File: src/rtl/qam_symbol_error_counter_pkg.sv
// rtl/qam_symbol_error_counter_pkg.sv - shared encodings and helpers for the QAM symbol error counter
package qam_symbol_error_counter_pkg;

  localparam int SYM_W_DEF = 5;

  localparam logic [2:0] MOD_QAM32 = 3'b000;
  localparam logic [2:0] MOD_QAM16 = 3'b001;
  localparam logic [2:0] MOD_QAM8  = 3'b010;
  localparam logic [2:0] MOD_QAM4  = 3'b011;
  localparam logic [2:0] MOD_BPSK  = 3'b100;

  // Active bits per symbol; unknown orders fall back to the full 32-QAM width.
  function automatic logic [SYM_W_DEF-1:0] orderMask(input logic [2:0] order);
    case (order)
      MOD_QAM16: return 5'b01111;
      MOD_QAM8:  return 5'b00111;
      MOD_QAM4:  return 5'b00011;
      MOD_BPSK:  return 5'b00001;
      default:   return 5'b11111;
    endcase
  endfunction

  function automatic logic [2:0] popCount(input logic [SYM_W_DEF-1:0] v);
    logic [2:0] n;
    n = '0;
    for (int i = 0; i < SYM_W_DEF; i++) n = n + {2'b00, v[i]};
    return n;
  endfunction

endpackage

File: src/rtl/qam_symbol_error_counter_ref_fifo.sv
// rtl/qam_symbol_error_counter_ref_fifo.sv - reference symbol FIFO with registered read and flush
module qam_ref_fifo #(
  parameter int DEPTH = 512,
  parameter int W     = 5
) (
  input  logic         Clk,
  input  logic         RstN,
  input  logic         Flush,
  input  logic         PushEn,
  input  logic [W-1:0] PushData,
  input  logic         PopEn,
  output logic [W-1:0] PopData,
  output logic         Full,
  output logic         Empty
);

  localparam int AW = $clog2(DEPTH);

  logic [W-1:0]  mem [DEPTH];
  logic [AW-1:0] wrPtr;
  logic [AW-1:0] rdPtr;
  logic [AW:0]   count;
  logic          doPush;
  logic          doPop;

  assign Full   = (count == (AW+1)'(DEPTH));
  assign Empty  = (count == '0);
  assign doPush = PushEn && !Full;
  assign doPop  = PopEn && !Empty;

  always_ff @(posedge Clk) begin
    if (doPush && !Flush) mem[wrPtr] <= PushData;
  end

  always_ff @(posedge Clk or negedge RstN) begin
    if (!RstN) begin
      wrPtr   <= '0;
      rdPtr   <= '0;
      count   <= '0;
      PopData <= '0;
    end else if (Flush) begin
      wrPtr   <= '0;
      rdPtr   <= '0;
      count   <= '0;
      PopData <= '0;
    end else begin
      if (doPush) wrPtr <= wrPtr + 1'b1;
      if (doPop) begin
        rdPtr   <= rdPtr + 1'b1;
        PopData <= mem[rdPtr];
      end
      count <= count + {{AW{1'b0}}, doPush} - {{AW{1'b0}}, doPop};
    end
  end

endmodule

File: src/rtl/qam_symbol_error_counter.sv
// rtl/qam_symbol_error_counter.sv - compares demodulated QAM symbols against buffered reference symbols
module qam_symbol_error_counter
  import qam_symbol_error_counter_pkg::*;
#(
  parameter int FRAME_LEN  = 256,
  parameter int FIFO_DEPTH = 512,
  parameter int SYM_W      = SYM_W_DEF
) (
  input  logic             Clk,
  input  logic             RstN,
  input  logic             Start,
  input  logic [2:0]       ModulationOrder,
  input  logic             TxSymValid,
  input  logic [SYM_W-1:0] TxSym,
  input  logic             RxSymValid,
  input  logic [SYM_W-1:0] RxSym,
  output logic             Busy,
  output logic             FrameDoneValid,
  output logic [8:0]       FrameSymErrors,
  output logic [11:0]      FrameBitErrors,
  output logic [15:0]      TotalFrames,
  output logic [31:0]      TotalBitErrors,
  output logic             Overflow,
  output logic             Underflow
);

  localparam logic ST_IDLE = 1'b0;
  localparam logic ST_RUN  = 1'b1;

  logic             state;
  logic [SYM_W-1:0] symMask;
  logic             fifoFull;
  logic             fifoEmpty;
  logic [SYM_W-1:0] fifoHead;
  logic             accept;
  logic             pushReq;
  logic             popReq;

  // Pipeline: pop -> xor -> accumulate -> frame result
  logic             popQ;
  logic [SYM_W-1:0] rxQ;
  logic             xValid;
  logic             xLast;
  logic [SYM_W-1:0] xQ;
  logic [8:0]       symCnt;
  logic             doneQ;
  logic [8:0]       accSym;
  logic [11:0]      accBit;
  logic [2:0]       xBits;
  logic [32:0]      totalSum;

  assign Busy     = (state == ST_RUN);
  assign accept   = Busy && !Start;
  assign pushReq  = accept && TxSymValid;
  assign popReq   = accept && RxSymValid && !fifoEmpty;
  assign xBits    = popCount(xQ);
  assign totalSum = {1'b0, TotalBitErrors} + {30'b0, xBits};

  qam_ref_fifo #(.DEPTH(FIFO_DEPTH), .W(SYM_W)) uFifo (
    .Clk      (Clk),
    .RstN     (RstN),
    .Flush    (Start),
    .PushEn   (pushReq),
    .PushData (TxSym),
    .PopEn    (popReq),
    .PopData  (fifoHead),
    .Full     (fifoFull),
    .Empty    (fifoEmpty)
  );

  always_ff @(posedge Clk or negedge RstN) begin
    if (!RstN) begin
      state          <= ST_IDLE;
      symMask        <= '0;
      popQ           <= 1'b0;
      rxQ            <= '0;
      xValid         <= 1'b0;
      xLast          <= 1'b0;
      xQ             <= '0;
      symCnt         <= '0;
      doneQ          <= 1'b0;
      accSym         <= '0;
      accBit         <= '0;
      FrameDoneValid <= 1'b0;
      FrameSymErrors <= '0;
      FrameBitErrors <= '0;
      TotalFrames    <= '0;
      TotalBitErrors <= '0;
      Overflow       <= 1'b0;
      Underflow      <= 1'b0;
    end else if (Start) begin
      state          <= ST_RUN;
      symMask        <= orderMask(ModulationOrder);
      popQ           <= 1'b0;
      rxQ            <= '0;
      xValid         <= 1'b0;
      xLast          <= 1'b0;
      xQ             <= '0;
      symCnt         <= '0;
      doneQ          <= 1'b0;
      accSym         <= '0;
      accBit         <= '0;
      FrameDoneValid <= 1'b0;
      FrameSymErrors <= '0;
      FrameBitErrors <= '0;
      TotalFrames    <= '0;
      TotalBitErrors <= '0;
      Overflow       <= 1'b0;
      Underflow      <= 1'b0;
    end else if (state == ST_RUN) begin
      if (TxSymValid && fifoFull) Overflow <= 1'b1;
      if (RxSymValid && fifoEmpty) Underflow <= 1'b1;

      popQ <= popReq;
      if (popReq) rxQ <= RxSym;

      xValid <= popQ;
      if (popQ) begin
        xQ <= (fifoHead ^ rxQ) & symMask;
        if (symCnt == 9'(FRAME_LEN - 1)) begin
          symCnt <= '0;
          xLast  <= 1'b1;
        end else begin
          symCnt <= symCnt + 1'b1;
          xLast  <= 1'b0;
        end
      end

      // A finished frame restarts the accumulators in the same cycle the next symbol lands.
      accSym <= (doneQ ? 9'd0 : accSym) + {8'b0, xValid && (xQ != '0)};
      accBit <= (doneQ ? 12'd0 : accBit) + (xValid ? {9'b0, xBits} : 12'd0);
      doneQ  <= xValid && xLast;
      if (xValid) TotalBitErrors <= totalSum[32] ? 32'hFFFF_FFFF : totalSum[31:0];

      FrameDoneValid <= doneQ;
      if (doneQ) begin
        FrameSymErrors <= accSym;
        FrameBitErrors <= accBit;
        TotalFrames    <= TotalFrames + 1'b1;
      end
    end
  end

endmodule

File: config.mk
export PLATFORM = asap7
export DESIGN_NAME = qam_symbol_error_counter
export DESIGN_NICKNAME = d
export VERILOG_FILES = /design/src/rtl/qam_symbol_error_counter_pkg.sv /design/src/rtl/qam_symbol_error_counter_ref_fifo.sv /design/src/rtl/qam_symbol_error_counter.sv
export SDC_FILE = /design/constraint.sdc
export NUM_CORES = 2
export LEC_CHECK = 0
export BUFFER_PORTS_ARGS = -buffer_cell BUFx2_ASAP7_75t_R
export CAP_MARGIN = 30
export CORE_MARGIN = 2
export CORE_UTILIZATION = 55
export CORNER = BC
export CTS_CLUSTER_DIAMETER = 50
export CTS_CLUSTER_SIZE = 14
export DETAILED_ROUTE_END_ITERATION = 16
export PLACE_DENSITY = 0.73
export SLEW_MARGIN = 25
export SYNTH_ARGS = -nofsm -noshare
export SYNTH_HDL_FRONTEND = slang
export SYNTH_SLANG_ARGS = --single-unit
File: constraint.sdc
# times in ps, capacitances in fF
create_clock -name Clk -period 1254 [get_ports Clk]
set_input_delay 62.7 -clock Clk [delete_from_list [all_inputs] [get_ports Clk]]
set_output_delay 62.7 -clock Clk [all_outputs]
set_load 0.5 [all_outputs]
Word level (Yosys, flattened, before mapping)
Memory sizes are Yosys's and may differ from the RTL's.
Cells that the tools add are included.
Storage, ports and cells
  register bits after elaboration: 155
  bits in latches: 0
  memory bits (writable): 2560
  ROM bits: 0
  input bits: 18
  logic and storage cells: 133
  memories kept: 1
Memory list
  uFifo.mem: depth 512, width 5, read ports 1, clocked after Yosys merged registers in 0, wr ports 1, RTL line qam_symbol_error_counter_ref_fifo.sv:19  | logic [W-1:0] mem [DEPTH];
Operators by class
  $add $sub $neg: 13
  $mul: 0
  div/mod/pow operators: 0
  magnitude comparators: 0
  eq/ne operators: 6
  shift-type cells: 0
  muxes and demuxes: 58
  bitwise gates (word level): 2
  reductions and logical operators: 31
Operators by type and width (number)
  32-bit 2-to-1 mux: 4
  9-bit 2-to-1 mux: 14
  12-bit 2-to-1 mux: 6
  16-bit 2-to-1 mux: 3
  5-bit 2-to-1 mux: 8
  32-bit by 3-bit adder with 33-bit output: 1
  9-bit by 1-bit adder with 9-bit output (second input constant): 3
  1-bit 2-to-1 mux: 20
  5-bit one-hot mux with 4 select lines: 1
  2-bit nonzero test: 9
  16-bit by 1-bit adder with 16-bit output (second input constant): 1
  12-bit by 3-bit adder with 12-bit output: 1
  2-bit AND reduction: 6
  1-bit logical AND: 11
  10-bit by 1-bit adder with 10-bit output: 1
  10-bit == test (second input constant): 1
  10-bit logical NOT: 1
  10-bit 2-to-1 mux: 1
  10-bit by 1-bit subtractor with 10-bit output: 1
  9-bit by 1-bit adder with 9-bit output: 1
  9-bit by 8-bit == test with 1-bit output (second input constant): 1
  3-bit by 1-bit adder with 3-bit output: 2
  3-bit by 2-bit == test with 1-bit output (second input constant): 2
  5-bit bitwise AND: 1
  8 further kinds: 10

Logic depth before layout (Yosys ltp)
  depth after elaboration: 9
  gate-level depth with buffers: 14

Modules after synthesis
Synthesis repeated with hierarchy kept, for this count alone.
Unflattened totals
  cell total of the unflattened synthesis: 14439
  area, all modules: 1917.751 um2
By module, submodules not included
  qam_ref_fifo: times used 1, cells an instance 13689, area each 1813.796 um2, sequential area each 759.006 um2
  qam_symbol_error_counter: times used 1, cells an instance 750, area each 103.955 um2, sequential area each 45.869 um2

Least setup slack after synthesis
No wires, ideal clock.
  path kind: register to register
  start: register xQ[1]
  end: register TotalBitErrors[0]
  setup time: 15.7 ps
  arrival: 454.6 ps
  data required time: 1238.3 ps
  slack: 783.7 ps
  cell stages (with the launch flop): 14
  cell sequence: DFFASRHQNx1 FAx1 FAx1 NOR2x1 INVx1 FAx1 INVx1 MAJx2 OR5x1 OR3x2 OR5x1 BUFx3 AO21x1 AOI221x1
On the way
  word-level cells in the longest chain between the ends: 9
RTL lines
  start, declared: RTL line qam_symbol_error_counter.sv:44  | logic [SYM_W-1:0] xQ;
  start signal, assigned: RTL line qam_symbol_error_counter.sv:119  | xQ <= (fifoHead ^ rxQ) & symMask;
  1-bit by 1-bit adder with 2-bit output: RTL line qam_symbol_error_counter_pkg.sv:26  | for (int i = 0; i < SYM_W_DEF; i++) n = n + {2'b00, v[i]};
  2-bit by 1-bit adder with 3-bit output: RTL line qam_symbol_error_counter_pkg.sv:26
  3-bit by 1-bit adder with 3-bit output (2 in a row): RTL line qam_symbol_error_counter_pkg.sv:26
  32-bit by 3-bit adder with 33-bit output: RTL line qam_symbol_error_counter.sv:57  | assign totalSum = {1'b0, TotalBitErrors} + {30'b0, xBits};
  32-bit 2-to-1 mux (2 in a row): RTL line qam_symbol_error_counter.sv:133  | if (xValid) TotalBitErrors <= totalSum[32] ? 32'hFFFF_FFFF : totalSum[31:0];
  32-bit 2-to-1 mux: RTL line qam_symbol_error_counter.sv:110  | end else if (state == ST_RUN) begin
  32-bit 2-to-1 mux: RTL line qam_symbol_error_counter.sv:91  | end else if (Start) begin
  end signal, assigned: RTL line qam_symbol_error_counter.sv:133
  end, declared: RTL line qam_symbol_error_counter.sv:22  | output logic [31:0] TotalBitErrors,
No other way between the ends. The select of a mux whose other input is x is not followed.
A chain may end at the register's enable or synchronous reset.

Worst setup path after layout
  start: register uFifo.rdPtr[0]
  end: register uFifo.PopData[1]
On the way
  word-level cells in the longest chain between the ends: 3
RTL lines
  start, declared: RTL line qam_symbol_error_counter_ref_fifo.sv:21  | logic [AW-1:0] rdPtr;
  start signal, assigned: RTL line qam_symbol_error_counter_ref_fifo.sv:49  | rdPtr <= rdPtr + 1'b1;
  memory 512 x 5 bit
  5-bit 2-to-1 mux: RTL line qam_symbol_error_counter_ref_fifo.sv:48  | if (doPop) begin
  5-bit 2-to-1 mux: RTL line qam_symbol_error_counter_ref_fifo.sv:41  | end else if (Flush) begin
  end signal, assigned: RTL line qam_symbol_error_counter_ref_fifo.sv:50  | PopData <= mem[rdPtr];
  end, declared: RTL line qam_symbol_error_counter_ref_fifo.sv:12  | output logic [W-1:0] PopData,
No other way between the ends. The select of a mux whose other input is x is not followed.

==> impl_metrics.ini <==
[route]
vias = 129000
drc = 0
dr.pass1.iters = 5
ant_nets = 0
drt-total-wl_um = 46600
wl_per_cell_um = 3.24
dr.first_iter.drc_count = 3267
routed_via_density = 8.95

[sta]
worst_slack_ps = 658
fmax_mhz = 1680
fin_crit_sh = 0.475
slew_headroom = 0.159
slew_viol_final = 0
grt_setup_unrepaired = false
worst_pin_slew_ps = 269
setup_viol = 0
finalCriticalPeriod_ps = 596
hold_ws_ps = 7.06
fin_skew_ps = 13.6
hold_viol = 0
fin_tns_setup_ps = 0

[layout]
fill_cells = 15900
postLayoutCoreUtil = 0.575
drive_above_1_share = 0.252
area_growth_pct = 3.90
fin_cells = 14400
diodes = 0
nNetsFinal = 13700

[critical_path]
worstPathRequired_ps = 1339
crit_buf_inv = 4
crit_top_cell = BUFx6f
max_stage_delay_ps = 78
critical_path_peak_fanout = 133
cp.depth = 12
r2r-end = uFifo.PopData[1]
crit_start = uFifo.rdPtr[0]
arrival_ps = 681
worst_setup_path_end_kind = register
reg2regPathDepth = 12
reg2reg_slack_ps = 658
cpLargestDelayFamily = buffers and inverters
path_cells = BUFx6f, BUFx6f, BUFx16f, BUFx6f, OR2x2, OA211x2, AOI211x1, OA33x2, AOI211x1, OR4x1, OAI22x1, AO211x2
worst-setup-path-type = register to register
timing.rr.start = uFifo.rdPtr[0]
crit_slowest_cell = DFFASRHQNx1
cp-start-kind = register

[floorplan]
dieHeight_um = 62.4
die_area_mm2 = 0.00389
start_util = 0.554
ios = 91
num_rows = 215
die_w_um = 62.4
core-area_mm2 = 0.00339

[placed_design]
place_hpwl_um = 27200
dp.cells = 14100
io_buffers = 90
place_congestion = 0.588
place_ws_ps = 699

[synthesis]
syn_inst = 14200
syn_area_mm2 = 0.00187
synth-seq-cells = 2714
yosysSeqAreaShare = 0.429
synth-xor-area-share = 0.00291
syn-mean-instance-area_um2 = 0.132
ys_warn_count = 1
ys_async_sr_fraction = 0.0567
synth_compound_area_frac = 0.273
synth-main-ff-cell = DFFHQNx1
synth_comb_area_leader = compound AO/OA/AOI/OAI gates
ys_types = 58
synth_adder_area_share = 0.000723
yosys.area_share.simple = 0.236

[clock_network]
cts_setup_buffers = 0
cts_max_path_buffers = 4
clock-sinks = 2714
root_buffer = BUFx16f
cts.clk_slew.worst_paths_ps = 11
cts_resized = 0
htreeDepth = 4
worstSkewPairLatency_ps = 106
cts_made_buffers = 215
cts_hold_buf = 65
cts_tree = done

[pwr]
switching_share = 0.248
power_leakage_nw = 1310
ir_worst_vdd_v = 0.00231
p_int_mw = 6.19
pwr-share-clk = 0.431
pwr-share-seq = 0.410
power_density_mw_per_mm2 = 4230
switchingPower_mw = 2.04
p_comb_frac = 0.159

[flow_run]
maxCapViolCount = 0

[global_routing]
overflow = 0
grt_pass1_wl_um = 67900
grt_max_degree = 175
grt_pass1_vias = 113000
track_usage = 0.137

[hold_path]
hp-class = input port to register
worstHoldPathCells = 3
holdPathEnd = uFifo.mem[141][3]
holdCritStartpoint = TxSym[3]

[status]
outcome = finished, final reports clean
[layout make-up]
type | instances | area, µm² | area share
flip-flops and latches | 2714 | 805 | 0.413
well taps | 647 | 18.9 | 0.00969
tie cells | 154 | 6.74 | 0.00346
inverters | 507 | 22.5 | 0.0116
clock buffers | 240 | 94.7 | 0.0486
clock inverters | 9 | 2.60 | 0.00133
repair buffers | 313 | 35.9 | 0.0184
multi-input cells | 9811 | 961 | 0.494
[metal layers]
metal | GRT usage | vias to the layer above | wire length [µm] | part of all wire
M1 | - | 46900 | - | -
M2 | 0.322 | 71800 | 16400 | 0.35
M3 | 0.288 | 9280 | 23000 | 0.49
M4 | 0.0336 | 771 | 6010 | 0.13
M5 | 0.0219 | 6 | 1170 | 0.025
M6 | 0 | 0 | 3 | 0.000064
M7 | 0 | - | 0 | 0
[cell usage in the layout, fill, tap and decap left out, types with 280 or more instances in the layout]
master / netlist / layout
DFFHQNx1: 2560 / 2560
AO21x1: 2373 / 2373
NOR2x1: 1929 / 1928
NAND2x1: 1282 / 1280
OA21x2: 842 / 842
OA211x2: 632 / 632
AND2x2: 606 / 606
OR2x2: 534 / 534
INVx1: 503 / 499
AOI211x1: 280 / 280
[power groups by stage]
stage	Clock (mW)	Combinational [mW]	Sequential (mW)
after floorplan	0	1.13	3.45
after global placement	0	1.25	3.47
after detailed placement	0	1.26	3.47
after CTS	3.55	1.27	3.37
after global routing	3.65	1.35	3.38
final	3.54	1.31	3.37
[worst reg2reg max path, delay by kind of cell, from the launching register on]
family                 cells  stage delay, ps
buffers and inverters      4             197
AO/OA/AOI/OAI              6             141
AND/OR/NAND/NOR            2             160
flip-flops                 1              78
[cells in the mapped netlist (118+ instances only)]
cell            n  area share
NOR2x1       1929       0.090
DFFHQNx1     2560        0.40
OA211x2       632       0.039
OR2x2         534       0.025
DFFASRHQNx1   154       0.031
AND3x1        237       0.011
AO221x1       118      0.0092
INVx1         503       0.012
AO21x1       2373        0.11
BUFx2        1004       0.039
NAND2x1      1282       0.060
OA21x2        842       0.046
OAI21x1       253       0.016
AND2x2        606       0.028
OR4x1         137      0.0075
AOI211x1      280       0.026
[cells by family after synthesis]
family                   after synthesis
flip-flops                          2714
AND/OR/NAND/NOR                     4962
adder cells (fa/ha/maj)                7
XOR/XNOR                              34
buffers and inverters               1646
AO/OA/AOI/OAI                       4808
other                                  1
[flip-flops by register name, indices dropped and copies added (netlist names)]
name / cells
FrameBitErrors: 12
FrameDoneValid: 1
FrameSymErrors: 9
Overflow: 1
TotalBitErrors: 32
TotalFrames: 16
Underflow: 1
accBit: 12
accSym: 9
doneQ: 1
popQ: 1
rxQ: 5
symCnt: 9
symMask: 5
uFifo.PopData: 5
uFifo.count: 10
uFifo.mem: 2560
uFifo.rdPtr: 9
uFifo.wrPtr: 9
xLast: 1
xQ: 5
xValid: 1
[worst max-delay path by stage]
| stage | end | slack, ps |
|---|---|---|
| 6_report | uFifo.PopData[1] | 658 |
| 5_1_grt | uFifo.PopData[0] | 681 |
| 4_1_cts | uFifo.PopData[4] | 689 |
| 3_5_place_dp | uFifo.PopData[4] | 699 |
| 3_3_place_gp | uFifo.PopData[4] | 688 |
| 2_1_floorplan | TotalBitErrors[0] | 784 |
[stage by stage]
stage	power (mW)	area [µm²]
after detailed placement	4.73	1840
final	8.23	1950
after global placement	4.72	1830
after global routing	8.38	1950
after floorplan	4.58	1880
after CTS	8.19	1940
Power figures use the tool's default switching activity.
